**config.mk**
```make
export PLATFORM = asap7
export DESIGN_NAME = div_sequencer
export DESIGN_NICKNAME = d
export VERILOG_FILES = /design/src/rtl/div_pkg.sv /design/src/rtl/div_step.sv /design/src/rtl/div_sequencer.sv
export SDC_FILE = /design/constraint.sdc
export NUM_CORES = 1
export LEC_CHECK = 0
export ABC_AREA = 1
export BUFFER_PORTS_ARGS = -buffer_cell BUFx3_ASAP7_75t_R
export CELL_PAD_IN_SITES_DETAIL_PLACEMENT = 1
export CELL_PAD_IN_SITES_GLOBAL_PLACEMENT = 2
export CORE_ASPECT_RATIO = 1.5
export CORE_MARGIN = 1
export CORE_UTILIZATION = 36
export CORNER = TC
export CTS_CLUSTER_SIZE = 24
export DETAILED_ROUTE_END_ITERATION = 16
export HOLD_SLACK_MARGIN = 6.0
export PLACE_DENSITY = 0.8
export SYNTH_ARGS = -nofsm -noshare
export SYNTH_HDL_FRONTEND = slang
export SYNTH_SLANG_ARGS = --single-unit
```
**constraint.sdc**
```tcl
# times in ps, capacitances in fF
create_clock -name clk -period 460 [get_ports clk]
set_input_delay 23 -clock clk [delete_from_list [all_inputs] [get_ports clk]]
set_output_delay 23 -clock clk [all_outputs]
set_load 5 [all_outputs]
```
**src/rtl/div_pkg.sv**
```systemverilog
// Shared constants and types for the iterative RV32M divider.
package div_pkg;

  localparam int XLEN = 32;

  localparam logic [2:0] F3_DIV  = 3'b100;
  localparam logic [2:0] F3_DIVU = 3'b101;
  localparam logic [2:0] F3_REM  = 3'b110;
  localparam logic [2:0] F3_REMU = 3'b111;

  localparam logic [XLEN-1:0] OVF_DIVIDEND = 32'h8000_0000;

  typedef enum logic [1:0] {
    IDLE,
    CALC,
    DONE
  } state_e;

endpackage

```
**src/rtl/div_step.sv**
```systemverilog
// One restoring-division step: shift in the next dividend bit, subtract the
// divisor when it fits, and report the resulting quotient bit.
module div_step #(
  parameter int XLEN = 32
) (
  input  logic [XLEN-1:0] rem_i,
  input  logic [XLEN-1:0] divisor_i,
  input  logic            dividend_bit_i,
  output logic [XLEN-1:0] rem_o,
  output logic            quot_bit_o
);

  logic [XLEN:0]   shifted;
  logic [XLEN-1:0] diff;

  // The remainder stays below the divisor, so the true difference always fits XLEN bits.
  always_comb begin
    shifted    = {rem_i, dividend_bit_i};
    diff       = shifted[XLEN-1:0] - divisor_i;
    quot_bit_o = (shifted >= {1'b0, divisor_i});
    rem_o      = quot_bit_o ? diff : shifted[XLEN-1:0];
  end

endmodule

```
**src/rtl/div_sequencer.sv**
```systemverilog
// Multi-cycle RV32M divider: one restoring step per cycle on operand magnitudes,
// with divide-by-zero and signed overflow answered without iterating.
module div_sequencer
  import div_pkg::*;
#(
  parameter int XLEN  = div_pkg::XLEN,
  parameter int STEPS = div_pkg::XLEN
) (
  input  logic            clk,
  input  logic            rst,
  input  logic            start,
  input  logic [2:0]      funct3,
  input  logic [XLEN-1:0] rs1,
  input  logic [XLEN-1:0] rs2,
  input  logic [4:0]      rd_in,
  input  logic            flush,
  output logic            busy,
  output logic            stall,
  output logic            valid_out,
  output logic [XLEN-1:0] result,
  output logic [4:0]      rd_out
);

  localparam logic [5:0] LastStep = 6'(STEPS - 1);

  state_e          state_q;
  logic [5:0]      cnt_q;
  logic [XLEN-1:0] dividend_q, divisor_q, rem_q, quot_q, result_q;
  logic [4:0]      rd_q, rdOut_q;
  logic            remSel_q, negQuot_q, negRem_q, valid_q;

  logic            isSigned, accept, divZero, overflow;
  logic [XLEN-1:0] absA_d, absB_d, special_d, quotRaw_d, final_d;
  logic [XLEN-1:0] stepRem;
  logic            stepBit;

  div_step #(.XLEN(XLEN)) u_step (
    .rem_i          (rem_q),
    .divisor_i      (divisor_q),
    .dividend_bit_i (dividend_q[XLEN-1]),
    .rem_o          (stepRem),
    .quot_bit_o     (stepBit)
  );

  always_comb begin
    isSigned  = ~funct3[0];
    accept    = (state_q == IDLE) && start && funct3[2] && !flush && !rst;
    divZero   = (rs2 == '0);
    overflow  = isSigned && (rs1 == OVF_DIVIDEND) && (rs2 == '1);
    absA_d    = (isSigned && rs1[XLEN-1]) ? -rs1 : rs1;
    absB_d    = (isSigned && rs2[XLEN-1]) ? -rs2 : rs2;
    if (funct3[1]) special_d = divZero ? rs1 : '0;
    else           special_d = divZero ? '1  : OVF_DIVIDEND;
    // Final quotient/remainder include the step completing on this edge.
    quotRaw_d = {quot_q[XLEN-2:0], stepBit};
    if (remSel_q) final_d = negRem_q  ? -stepRem   : stepRem;
    else          final_d = negQuot_q ? -quotRaw_d : quotRaw_d;
  end

  assign busy      = (state_q != IDLE);
  assign stall     = accept || (state_q == CALC);
  assign valid_out = valid_q;
  assign result    = result_q;
  assign rd_out    = rdOut_q;

  always_ff @(posedge clk) begin
    if (rst) begin
      state_q    <= IDLE;
      cnt_q      <= '0;
      dividend_q <= '0;
      divisor_q  <= '0;
      rem_q      <= '0;
      quot_q     <= '0;
      result_q   <= '0;
      rd_q       <= '0;
      rdOut_q    <= '0;
      remSel_q   <= 1'b0;
      negQuot_q  <= 1'b0;
      negRem_q   <= 1'b0;
      valid_q    <= 1'b0;
    end else if (flush) begin
      state_q <= IDLE;
      valid_q <= 1'b0;
    end else begin
      case (state_q)
        IDLE: begin
          valid_q <= 1'b0;
          if (accept) begin
            remSel_q   <= funct3[1];
            negQuot_q  <= isSigned && (rs1[XLEN-1] ^ rs2[XLEN-1]);
            negRem_q   <= isSigned && rs1[XLEN-1];
            rd_q       <= rd_in;
            dividend_q <= absA_d;
            divisor_q  <= absB_d;
            rem_q      <= '0;
            quot_q     <= '0;
            cnt_q      <= '0;
            if (divZero || overflow) begin
              state_q  <= DONE;
              result_q <= special_d;
              rdOut_q  <= rd_in;
              valid_q  <= 1'b1;
            end else begin
              state_q <= CALC;
            end
          end
        end
        CALC: begin
          rem_q      <= stepRem;
          quot_q     <= quotRaw_d;
          dividend_q <= {dividend_q[XLEN-2:0], 1'b0};
          if (cnt_q == LastStep) begin
            cnt_q    <= '0;
            state_q  <= DONE;
            result_q <= final_d;
            rdOut_q  <= rd_q;
            valid_q  <= 1'b1;
          end else begin
            cnt_q <= cnt_q + 6'd1;
          end
        end
        DONE: begin
          valid_q <= 1'b0;
          state_q <= IDLE;
        end
        default: begin
          valid_q <= 1'b0;
          state_q <= IDLE;
        end
      endcase
    end
  end

endmodule

```
* Yosys cells after proc, flatten, opt, wreduce, memory -nomap -nowiden
Cells that the tools add are included.
W data, S select, Z words.
** Storage, ports and cells
- Register bits after elaboration :: 181
- Bits in latches :: 0
- Bits in writable memories :: 0
- Memory bits (read-only) :: 0
- Output and inout port bits :: 40
- Memories :: 0
** Operators by class
- Add/sub/neg operators :: 6
- Multiply operators :: 0
- Div/mod/pow operators :: 0
- Magnitude comparators :: 1
- Equal/unequal tests :: 7
- Shifts and indexed selects :: 0
- Multiplexer cells :: 33
- Bitwise logic cells :: 3
- Reduce and logical (&&, ||, !) cells :: 22
** Operators by type and width (number)
- $mux W32 :: 13
- $pmux W32 S2 :: 3
- $neg A32 Y32 :: 4
- $eq A32 B32 Y1 const B :: 2
- $pmux W31 S2 :: 1
- $ge A33 B32 Y1 :: 1
- $logic_not A32 Y1 :: 1
- $sub A32 B32 Y32 :: 1
- $mux W31 :: 1
- $mux W5 :: 3
- $mux W6 :: 2
- $pmux W6 S2 :: 1
- $pmux W5 S2 :: 1
- $logic_and A1 B1 Y1 :: 9
- $add A6 B1 Y6 const B :: 1
- $eq A6 B5 Y1 const B :: 1
- $mux W2 :: 3
- $reduce_and A3 Y1 :: 2
- $reduce_and A5 Y1 :: 1
- $ne A2 B1 Y1 const B :: 2
- $pmux W2 S2 :: 1
- $reduce_bool A2 Y1 :: 2
- $mux W1 :: 3
- $eq A2 B1 Y1 const B :: 1
- 9 further kinds :: 12

* Longest topological paths before layout
Gate-level depths: netlist of run 1.
- Word-level depth :: 7
- Gate-level depth with buffers :: 24
- Depth with buffers taken out :: 23

* Modules after synthesis
Synthesis of run 1 repeated with hierarchy kept, for this count alone.
** Second synthesis, totals
- Cell total of the unflattened synthesis :: 2372
- Area, all modules :: 261.871 sq um
** By module, submodules not included
- div_sequencer :: times used 1, cells an instance 1720, area an instance 196.611 sq um
- div_step :: times used 1, cells an instance 652, area an instance 65.260 sq um

* Worst setup path after synthesis of run 1
No wires, ideal clock.
- Path type :: register to register
- Start point :: register rem_q[13]
- End point :: register result_q[26] (netlist: result[26])
- Setup time :: 21.5 ps
- Data arrival time :: 509.6 ps
- Data required time :: 438.5 ps
- Slack :: -71.1 ps
- Stages on the path, launching flop included :: 19
- Cells stage by stage :: DFFHQNx1 > XNOR2x2 > NAND2x1 > NOR2x1 > AO21x1 > OAI21x1 > NAND2x2 > BUFx12f > BUFx12f > OAI21x1 > NOR2x1 > NAND3x1 > NAND2x1 > NAND2x1 > NOR3x1 > AND2x2 > NOR2x1 > OAI21x1 > AOI21x1
** On the way
- Word-level cells in the longest chain between the ends :: 7
** RTL lines
- start: declaration :: RTL line div_sequencer.sv:28 : logic [XLEN-1:0] dividend_q, divisor_q, rem_q, quot_q, result_q;
- start signal: assignment :: RTL line div_sequencer.sv:109 : rem_q <= stepRem;
- $sub A32 B32 Y32 or $ge A33 B32 Y1 (tied branches) :: RTL line div_step.sv:19, div_step.sv:20
- $mux W32 :: RTL line div_step.sv:21 : rem_o = quot_bit_o ? diff : shifted[XLEN-1:0];
- $neg A32 Y32 :: RTL line div_sequencer.sv:56 : if (remSel_q) final_d = negRem_q ? -stepRem : stepRem;
- $mux W32 :: RTL line div_sequencer.sv:56
- $mux W32 (*) :: RTL line div_sequencer.sv:56
- $mux W32 (*) :: RTL line div_sequencer.sv:112 : if (cnt_q == LastStep) begin
- $pmux W32 S2 (*) :: RTL line div_sequencer.sv:85 : case (state_q)
- end signal: assignment :: RTL line div_sequencer.sv:100 : result_q <= special_d;
- end signal: assignment :: RTL line div_sequencer.sv:115 : result_q <= final_d;
- end: declaration :: RTL line div_sequencer.sv:28
Mark *: on every way between the ends. The rest lies on a longest branch, timed or not. The select of a mux whose other input is x is not followed.
A chain may end at the register's enable or synchronous reset.

* Final worst setup path of run 1
- Start point :: register rem_q[25]
- End point :: register result_q[24] (netlist: result[24])
** On the way
- Word-level cells in the longest chain between the ends :: 7
** RTL lines
- $ge A33 B32 Y1 (*) :: RTL line div_step.sv:20 : quot_bit_o = (shifted >= {1'b0, divisor_i});
- $mux W32 :: RTL line div_step.sv:21
- $neg A32 Y32 :: RTL line div_sequencer.sv:56
- $mux W32 :: RTL line div_sequencer.sv:56
- $mux W32 (*) :: RTL line div_sequencer.sv:56
- $mux W32 (*) :: RTL line div_sequencer.sv:112
- $pmux W32 S2 (*) :: RTL line div_sequencer.sv:85
Marked as above.

==> results of run 1 <==
flip-flops by register name, indices dropped and copies added (netlist names):
name	cells
state_q	2
dividend_q	32
divisor_q	32
rem_q	32
cnt_q	6
rd_q	5
negRem_q	1
valid_out	1
quot_q	31
result	32
negQuot_q	1
rd_out	5
remSel_q	1
power by group through the flow:
stage | Clock, mW | Sequential, mW | Combinational [mW]
2_1_floorplan | 0 | 0.496 | 0.731
5_1_grt | 0.576 | 0.480 | 1.24
3_3_place_gp | 0 | 0.496 | 1.05
6_report | 0.555 | 0.481 | 1.20
3_5_place_dp | 0 | 0.496 | 1.06
4_1_cts | 0.560 | 0.482 | 1.18
kinds of logic (layout without fill, tap and decap cells):
logic type / after synthesis / count (layout) / synth area share
flops: 181 / 181 / 0.221
fa+ha+maj: 4 / 4 / 0.00250
compound gates: 707 / 707 / 0.317
simple gates: 702 / 702 / 0.273
buf+inv: 419 / 1034 / 0.0925
xor+xnor: 141 / 141 / 0.0946
synth_stat cells:
cell,instances,share of area
OAI22x1,2,0.0012
INVx2,11,0.0027
OR5x1,3,0.0015
BUFx3,2,0.00073
NAND2x2,16,0.0098
MAJx2,3,0.0016
NOR3x1,7,0.0047
OR3x1,24,0.0088
OAI21x1,126,0.061
FAx1,1,0.00085
AO221x1,1,0.00061
AOI22x1,2,0.0012
AOI211x1,2,0.0015
NOR2x2,8,0.0049
NAND2x1,226,0.083
OR4x1,5,0.0021
AO22x1,49,0.027
AND2x4,2,0.0012
NAND3x1,16,0.011
AND4x1,18,0.0077
AOI221x1,1,0.00085
AO32x1,11,0.0054
NOR2x1,210,0.077
AOI21x1,171,0.083
OR2x2,4,0.0015
XNOR2x2,42,0.028
INVx1,305,0.056
AND5x1,11,0.0054
AND3x1,39,0.014
DFFHQNx1,181,0.22
AO21x1,214,0.078
XNOR2x1,1,0.00073
OA211x2,20,0.0098
OA21x2,108,0.046
BUFx12f,2,0.0022
AND2x2,113,0.041
XOR2x2,98,0.066
BUFx2,96,0.029
BUFx6f,3,0.0018
timing repair:
item / in CTS / in global routing
setup endpoints to repair: 32 / 34
endpoints found under the hold margin: 101 / 4
hold buffers: 140 / 2
pin swaps: 99 / 53
setup buffers: 45 / 13
resized for setup: 54 / 15
worst max-delay path, stage by stage (launching register included):
cell      delay, ps
DFFHQNx1         60
XOR2x2           47
INVx2            11
NAND2x1          22
NOR2x2           20
BUFx3            23
NAND2x1          14
AOI21x1          17
NOR2x2           18
NAND2x2          17
BUFx6f           26
BUFx6f           21
BUFx6f           17
NOR2x2           14
NAND2x2          14
NOR2x2           21
NAND2x2          15
OA21x2           31
AOI21x1          20
BUFx3            22
NOR2x1           11
OAI21x1          17
OAI21x1          15
AOI21x1          14
routing by layer:
| layer | global-route usage | vias up | part of all wire |
|---|---|---|---|
| M3 | 0.302 | 702 | 0.59 |
| M2 | 0.225 | 11700 | 0.34 |
| M1 | - | 8238 | - |
| M4 | 0.0188 | 106 | 0.046 |
| M5 | 0.0215 | 0 | 0.021 |
| M6 | 0 | 0 | 0 |
| M7 | 0 | - | 0 |
final timing paths:
kind,slack (ps),to,start
worst max register to register,-76,result[24]$_SDFFE_PP0P_,rem_q[25]$_SDFFE_PP0P_
worst max-delay path,-76,result[24]$_SDFFE_PP0P_,rem_q[25]$_SDFFE_PP0P_
worst min register to register,60,cnt_q[1]$_SDFFE_PP0P_,cnt_q[1]$_SDFFE_PP0P_
worst min-delay path,10,result[13]$_SDFFE_PP0P_,rs1[13]
layout make-up:
| cell class | instances | share of cell area |
|---|---|---|
| multi-input combinational | 1554 | 0.540 |
| sequential | 181 | 0.171 |
| clock inverter | 10 | 0.00570 |
| timing repair buffer | 686 | 0.194 |
| inverter | 316 | 0.0458 |
| tap | 232 | 0.0218 |
| clock buffer | 22 | 0.0217 |
per-stage QoR:
step                      instances   util  total power, mW
final                          3001  0.471             2.23
after global routing           3001  0.471             2.30
after CTS                      2988  0.468             2.22
after detailed placement       2773  0.430             1.56
after global placement         2773  0.430             1.55
after floorplan                2154      -             1.23
==> flow_summary_export.csv, run 1 <==
group,metric,value,unit
pwr,pwr-share-clk,0.249,
drt,wl_m4,351,um
worst_setup_path,cp_max_fo,5,
hold_path,hold_depth,6,
drt,drt_iter0_drc,230,
floorplan,start_util,0.364,
final_layout,drive_gt1_frac,0.437,
sta,fin_crit,536,ps
cts,clk_pin_slew,15,ps
final_layout,final_common_cell,"BUFx3",
place,pre_cts_ws,-96.1,ps
logic_synthesis,syn_inst,2154,
final_layout,fin_nets,2833,
pwr,vdd_drop_max,3.42,mV
job,maxCapViolCount,0,
cts,cts_tree,"built",
logic_synthesis,synth_cell_types,39,
logic_synthesis,ys_ff_latch,181,
final_layout,seq_area,52.8,um^2
pwr,internal-power,1.36,mW
worst_setup_path,arrival,598,ps
floorplan,die_area,774,um^2
sta,hold_ws,9.76,ps
logic_synthesis,synth_warnings,1,
cts,h-tree-depth,4,
final_layout,nFillCells,4641,
sta,fmax,1870,MHz
sta,tns,-1963,ps
sta,worstMarginPinSlew,213,ps
drt,viasPerCell,6.91,
final_layout,num_antenna_cells,0,
sta,setup_viol,31,
drt,wirelength_m2,2610,um
pwr,pwr-share-comb,0.536,
cts,cts_buffers,17,
worst_setup_path,end_kind,"flop",
worst_setup_path,path_class,"reg -> reg",
sta,max_slew_margin,0.335,
floorplan,std_cell_rows,116,
final_layout,most-common-layout-cells,"BUFx3, INVx1, AO21x1, NAND2x1, NOR2x1",
sta,clock_skew,13.8,ps
floorplan,core_area,658,um^2
sta,drv_slew,0,
drt,routed_wl,7630,um
final_layout,final_area,310,um^2
drt,wl_m3,4510,um
drt,ant_nets,0,
run_status,status,"finished, violations left",
pwr,powerDensity,7220,nW/um^2
place,io_buffers,115,
place,gp_congestion,0.599,
drt,drtPass1Iterations,4,
worst_setup_path,required,522,ps
floorplan,die_x,23.0,um
worst_setup_path,start_kind,"flop",
final_layout,multi_input_comb_area,167,um^2
pwr,switching_share,0.391,
cts,clk_latency,90,ps
drt,drc,0,
pwr,power.switching,0.873,mW
sta,rsz0062_at_grt,"true",
global_route,grtUsageTotal,0.120,
worst_setup_path,reg2reg_depth,23,
cts,cts_buffer_depth,2,
global_route,grt_first_pass_wirelength,11400,um
floorplan,io_pins,116,
cts,cts.sinks,181,
sta,hold_violations,0,
final_layout,area_delta_synth_final,29.5,%
pwr,power.leakage,340,nW
sta,setup_slack,-75.9,ps
logic_synthesis,seq_area_frac_synth,0.221,
global_route,grt_max_degree,105,
floorplan,die_h,33.6,um
run_status,violations,"negative setup slack",
logic_synthesis,syn_area,239,um^2
sta,period_share,1.17,
global_route,overflow,0,
drt,num_vias,20700,
place,dp_hpwl,6010,um
pwr,seqPwrFrac,0.215,
logic_synthesis,syn_nets,2231,
hold_path,hold_path.class,"in -> reg",
logic_synthesis,avgSynthCellArea,0.111,um^2
cts,cts-root-buf,"BUFx8",
global_route,grt_pass1_vias,20600,
drt,route.detailed.wl_per_inst,2.54,um
place,place_area,283,um^2
(Power assumes the default switching activity.)
==> run 2, diff against run 1 <==
--- a/config.mk
+++ b/config.mk
@@ -19,4 +19,6 @@
 export PLACE_DENSITY = 0.8
 export SYNTH_ARGS = -nofsm -noshare
 export SYNTH_HDL_FRONTEND = slang
+export SYNTH_HIERARCHICAL = 1
+export SYNTH_MINIMUM_KEEP_SIZE = 0
 export SYNTH_SLANG_ARGS = --single-unit
==> run 2 against run 1 <==
Against the previous run:
- the run still ends with negative setup slack unresolved
- synthesized cell count increased by 10%
- die area increased by 8.8%
- largest cell class unchanged
- combinational power decreased by 27%
- critical endpoint is now result[17]$_SDFFE_PP0P_
- power decreased by 15%
- sequential power about the same
- design area increased by 7.3%
- synthesized area increased by 9.5%
- clock power decreased by 2%
- critical path depth unchanged
==> flow_summary_export.csv, run 2 <==
group,metric,value,unit
drt,ant_nets,0,
logic_synthesis,syn_area,262,um^2
global_route,grtUsagem2,0.233,
sta,setup_slack,-92.5,ps
cts,h-tree-depth,4,
pwr,power.leakage,361,nW
logic_synthesis,synth_top_area_share,0.202,
place,dp_hpwl,6730,um
pwr,seqPwrFrac,0.252,
place,io_buffers,115,
global_route,grt_use_m4,0.0209,
logic_synthesis,syn_nets,2449,
floorplan,die_x,24.0,um
run_status,violations,"negative setup slack",
pwr,vdd_drop_max,3.15,mV
final_layout,drive_gt1_frac,0.404,
logic_synthesis,synth-simple-area-share,0.297,
drt,routed_wl,8470,um
logic_synthesis,synth-compound-area-share,0.320,
run_status,status,"finished, violations left",
logic_synthesis,synth-xor-area-share,0.0821,
floorplan,core_area,724,um^2
logic_synthesis,synth_comb_area_leader,"compound AO/OA/AOI/OAI gates",
logic_synthesis,avgSynthCellArea,0.110,um^2
worst_setup_path,arrival,615,ps
final_layout,num_antenna_cells,0,
hold_path,hold_path.class,"in -> reg",
drt,viasPerCell,6.91,
cts,cts.sinks,181,
logic_synthesis,seq_area_frac_synth,0.202,
final_layout,final_common_cell,"BUFx3",
sta,setup_viol,31,
cts,clk_latency,86,ps
sta,rsz0062_at_grt,"true",
worst_setup_path,cp_max_fo,7,
sta,hold_ws,12.1,ps
pwr,internal-power,1.17,mW
sta,worstMarginPinSlew,236,ps
logic_synthesis,synthTopCellsByCount,"INVx1, NAND2x1, NOR2x1",
logic_synthesis,synth_area_leaders,"DFFHQNx1, NAND2x1, OAI21x1",
sta,clock_skew,8.08,ps
job,maxCapViolCount,0,
floorplan,die_area,842,um^2
worst_setup_path,start_kind,"flop",
drt,drt_iter0_drc,191,
global_route,top_usage_layer,"M3",
drt,drc,0,
logic_synthesis,synth-adder-area-share,0.00128,
drt,route.detailed.wl_per_inst,2.62,um
cts,cts-root-buf,"BUFx8",
worst_setup_path,end_kind,"flop",
pwr,power.switching,0.734,mW
global_route,overflow,0,
pwr,powerDensity,5730,nW/um^2
worst_setup_path,reg2reg_depth,23,
hold_path,hold_depth,4,
drt,drtPass1Iterations,7,
sta,fmax,1810,MHz
logic_synthesis,async_reset_ff_frac,0,
final_layout,fin_nets,3051,
global_route,m3_usage,0.294,
global_route,grtUsageTotal,0.121,
global_route,grt_pass1_vias,21900,
global_route,grt_max_degree,66,
cts,cts_buffers,17,
cts,cts_buffer_depth,2,
logic_synthesis,synth_ff_type,"DFFHQNx1",
sta,max_slew_margin,0.263,
sta,fin_crit,553,ps
floorplan,die_h,35.0,um
floorplan,start_util,0.362,
global_route,grt_first_pass_wirelength,12500,um
cts,cts_tree,"built",
final_layout,most-common-layout-cells,"BUFx3, INVx1, NAND2x1, NOR2x1, OAI21x1",
drt,num_vias,22300,
worst_setup_path,path_class,"reg -> reg",
sta,hold_violations,0,
pwr,pwr-share-clk,0.286,
logic_synthesis,synth_warnings,33,
cts,clk_pin_slew,15,ps
pwr,p_total,1.90,mW
place,gp_congestion,0.625,
floorplan,std_cell_rows,122,
sta,period_share,1.20,
logic_synthesis,synth_cell_types,42,
logic_synthesis,synthMostInstantiatedCell,"INVx1",
sta,drv_slew,0,
logic_synthesis,ys_ff_latch,181,
pwr,pwr-share-comb,0.463,
logic_synthesis,post-synth-top-area-cell,"DFFHQNx1",
pwr,switching_share,0.385,
worst_setup_path,required,522,ps
final_layout,area_delta_synth_final,26.9,%
floorplan,io_pins,116,
logic_synthesis,syn_inst,2372,
-- run 2: changes by cell type in the layout (fill, tap and decap cells not counted), sizes merged, moves of 31 or more --
| cell | previous run | this run |
|---|---|---|
| NOR2 | 218 | 255 |
| AOI21 | 171 | 202 |
| AO21 | 214 | 127 |
| NAND2 | 242 | 317 |
| INV | 323 | 375 |
| OAI21 | 126 | 221 |
-- run 2: path summary, 6_finish.rpt --
| check | from | to | slack [ps] |
|---|---|---|---|
| setup / recovery | rem_q[15]$_SDFFE_PP0P_ | result[17]$_SDFFE_PP0P_ | -93 |
| hold / removal | funct3[0] | negQuot_q$_SDFFE_PP0P_ | 12 |
| setup reg to reg | rem_q[15]$_SDFFE_PP0P_ | result[17]$_SDFFE_PP0P_ | -93 |
| hold reg to reg | cnt_q[1]$_SDFFE_PP0P_ | cnt_q[1]$_SDFFE_PP0P_ | 60 |
-- run 2: logic make-up after synthesis --
family,Yosys count
compound gates,746
flops,181
simple gates,826
buf+inv,483
fa+ha+maj,2
xor+xnor,134
-- run 2: per-layer routing --
metal / routed length, um / vias up
M5: 247 / 0
M1: - / 8826
M6: 0 / 0
M3: 4890 / 836
M7: 0 / -
M2: 2890 / 12600
M4: 446 / 115
-- run 2: critical path, stage by stage (launching register included) --
cell and delay, ps:
DFFHQNx1 52, INVx2 18, BUFx3 22, XNOR2x2 36
NAND2x1 18, OAI21x1 19, AOI21x1 24, OAI21x1 14
OAI21x1 25, NAND2x2 28, BUFx6f 33, NAND2x2 14
OAI21x1 19, NOR2x1 20, NAND2x1 21, NOR2x2 25
AOI21x1 20, BUFx3 25, BUFx3 18, OAI21x1 12
NAND2x1 12, AOI21x1 15, OAI21x1 13, AOI21x1 16
-- run 2: per-stage QoR --
| stage | setup slack [ps] | cells | area, um^2 | utilization | setup TNS, ps |
|---|---|---|---|---|---|
| after floorplan | -86.7 | 2372 | 262 | - | -1833 |
| after global routing | -108 | 3231 | 332 | 0.459 | -2941 |
| after global placement | -95.5 | 3002 | 305 | 0.422 | -2487 |
| after CTS | -81.4 | 3215 | 329 | 0.455 | -2164 |
| after detailed placement | -96.7 | 3002 | 305 | 0.422 | -2539 |
| final | -92.5 | 3231 | 332 | 0.459 | -2441 |
-- run 2: timing repair --
action | in CTS | in global routing
pin swaps | 43 | 70
gates cloned | 1 | 1
hold buffers | 146 | 1
setup endpoints to repair | 34 | 33
gates resized for setup | 43 | 36
endpoints found under the hold margin | 95 | 1
setup buffers | 35 | 18
-- run 2: power groups by stage --
stage               clock, mW  sequential (mW)  combinational, mW
floorplan                   0            0.494              0.524
global placement            0            0.494              0.773
detailed placement          0            0.494              0.779
CTS                     0.547            0.479              0.846
global route            0.562            0.479              0.912
finish                  0.544            0.479              0.881
-- run 2: final cells by class --
class | count | area, um^2
Inverter | 368 | 16.8
Tap cell | 244 | 7.12
Timing Repair Buffer | 698 | 60.9
Multi-Input combinational cell | 1708 | 186
Clock inverter | 13 | 2.92
Sequential cell | 181 | 52.8
Fill cell | 5090 | 392
Clock buffer | 19 | 5.82
==> run 3, diff against run 2 <==
--- a/config.mk
+++ b/config.mk
@@ -19,6 +19,5 @@
 export PLACE_DENSITY = 0.8
 export SYNTH_ARGS = -nofsm -noshare
 export SYNTH_HDL_FRONTEND = slang
-export SYNTH_HIERARCHICAL = 1
-export SYNTH_MINIMUM_KEEP_SIZE = 0
 export SYNTH_SLANG_ARGS = --single-unit
+export TNS_END_PERCENT = 1
==> constraint.sdc (replaced) <==
# times in ps, capacitances in fF
create_clock -name clk -period 445 [get_ports clk]
set_input_delay 22.25 -clock clk [delete_from_list [all_inputs] [get_ports clk]]
set_output_delay 22.25 -clock clk [all_outputs]
set_load 5 [all_outputs]
==> run 3 against run 2 <==
Against the previous run:
- combinational power rose by 31%
- power rose by 16%
- routed wire length fell by 8.5%
- critical endpoint is now result[26]$_SDFFE_PP0P_
- largest power group unchanged
- critical path type unchanged
- via count fell by 7.1%
- the flow still finishes with violations (negative setup slack)
- die area fell by 8.1%
==> flow_summary_export.csv, run 3 (synthesis gave the netlist of run 1 again) <==
group,metric,value,unit
global_route,grt_max_degree,105,
drt,drtPass1Iterations,5,
pwr,powerDensity,7300,nW/um^2
cts,clk_pin_slew,15,ps
final_layout,seq_area,52.8,um^2
drt,routed_wl,7750,um
global_route,grt_first_pass_wirelength,11600,um
cts,cts_tree,"built",
worst_setup_path,path_class,"reg -> reg",
sta,fmax,1810,MHz
pwr,vdd_drop_max,3.65,mV
floorplan,die_h,33.6,um
floorplan,core_area,658,um^2
cts,cts_buffers,17,
run_status,violations,"negative setup slack",
cts,clk_latency,90,ps
floorplan,start_util,0.364,
final_layout,fin_nets,2789,
floorplan,die_x,23.0,um
final_layout,final_common_cell,"BUFx3",
sta,clock_skew,12.6,ps
drt,wirelength_m2,2600,um
final_layout,area_delta_synth_final,26.7,%
final_layout,final_cells,2957,
sta,hold_violations,0,
sta,period_share,1.24,
worst_setup_path,arrival,616,ps
drt,wl_m4,392,um
job,maxCapViolCount,0,
place,dp_hpwl,6070,um
final_layout,num_antenna_cells,0,
drt,ant_nets,0,
drt,drt_iter0_drc,310,
sta,max_slew_margin,0.204,
final_layout,multi_input_comb_area,165,um^2
drt,route.detailed.wl_per_inst,2.62,um
floorplan,die_area,774,um^2
final_layout,nFillCells,4613,
worst_setup_path,cp_max_fo,20,
cts,h-tree-depth,4,
worst_setup_path,start_kind,"flop",
drt,viasPerCell,7.02,
pwr,power.leakage,329,nW
cts,cts.sinks,181,
drt,drc,0,
worst_setup_path,required,509,ps
cts,cts-root-buf,"BUFx8",
place,placed_cells,2769,
place,gp_congestion,0.612,
sta,rsz0062_at_grt,"true",
run_status,status,"finished, violations left",
global_route,grtUsageTotal,0.122,
floorplan,io_pins,116,
sta,setup_viol,36,
final_layout,final_area,303,um^2
place,io_buffers,115,
hold_path,hold_path.class,"in -> reg",
place,pre_cts_ws,-111,ps
worst_setup_path,end_kind,"flop",
cts,cts_buffer_depth,2,
pwr,p_total,2.21,mW
sta,worstMarginPinSlew,255,ps
floorplan,std_cell_rows,116,
sta,fin_crit,552,ps
global_route,overflow,0,
drt,num_vias,20700,
final_layout,most-common-layout-cells,"BUFx3, INVx1, NAND2x1, AO21x1, NOR2x1",
global_route,grt_pass1_vias,20800,
sta,setup_slack,-107,ps
final_layout,drive_gt1_frac,0.415,
place,place_area,282,um^2
sta,drv_slew,0,
drt,wl_m3,4530,um
==> run 3: final timing paths <==
path / from / end / slack, ps / cells past startpoint
setup / recovery: divisor_q[17]$_SDFFE_PP0P_ / result[26]$_SDFFE_PP0P_ / -107 / 21
hold / removal: rs2[4] / divisor_q[5]$_SDFFE_PP0P_ / 10 / 6
setup reg to reg: divisor_q[17]$_SDFFE_PP0P_ / result[26]$_SDFFE_PP0P_ / -107 / 21
hold reg to reg: cnt_q[1]$_SDFFE_PP0P_ / cnt_q[1]$_SDFFE_PP0P_ / 61 / 1
==> run 3: metrics by stage <==
step | hold WS [ps] | util | setup TNS [ps]
after floorplan | 40.1 | - | -2074
after global placement | 58.5 | 0.429 | -3157
final | 9.80 | 0.461 | -2665
after detailed placement | 58.5 | 0.429 | -3320
after CTS | 6.17 | 0.459 | -2437
after global routing | 6.74 | 0.461 | -3229
==> run 3: power by group <==
part	switching, mW	internal (mW)
clock	0.241	0.330
combinational	0.630	0.515
sequential	0.00434	0.493
total	0.875	1.34
==> run 3: layer usage <==
layer  track usage  vias up  part of all wire
M6               0        0                 0
M3           0.303      761              0.58
M1               -     8152                 -
M2           0.228    11700              0.34
M4          0.0203      121             0.051
M7               0        -                 0
M5          0.0287        0             0.030
==> run 3: critical path, stage by stage (launching register included) <==
cell and delay (ps):
DFFHQNx1 57, XNOR2x2 46, NAND2x1 21, INVx2 14, NAND2x2 15, NOR2x2 16
NAND2x2 17, OAI21x1 18, NOR2x2 20, NAND2x2 15, BUFx10 31, NOR2x1 24
INVx1 18, NAND2x2 23, NOR2x1 24, NAND2x1 24, OA21x2 29, NOR3x1 23
AND2x2 28, NOR2x1 15, OAI21x1 14, AOI21x1 14
==> run 3: repair_timing <==
item / in CTS / in global routing
pin swaps: 26 / 14
gates cloned: 2 / 0
setup buffers: 10 / 2
endpoints found under the hold margin: 96 / 2
setup endpoints to repair: 36 / 43
resized for setup: 16 / 14
hold buffers: 140 / 2
==> run 3: area by class of cell <==
type / instances / area share
clock buffers: 22 / 0.0216
clock inverters: 10 / 0.00534
inverters: 316 / 0.0465
multi-input cells: 1555 / 0.546
flip-flops and latches: 181 / 0.174
well taps: 232 / 0.0223
repair buffers: 641 / 0.184
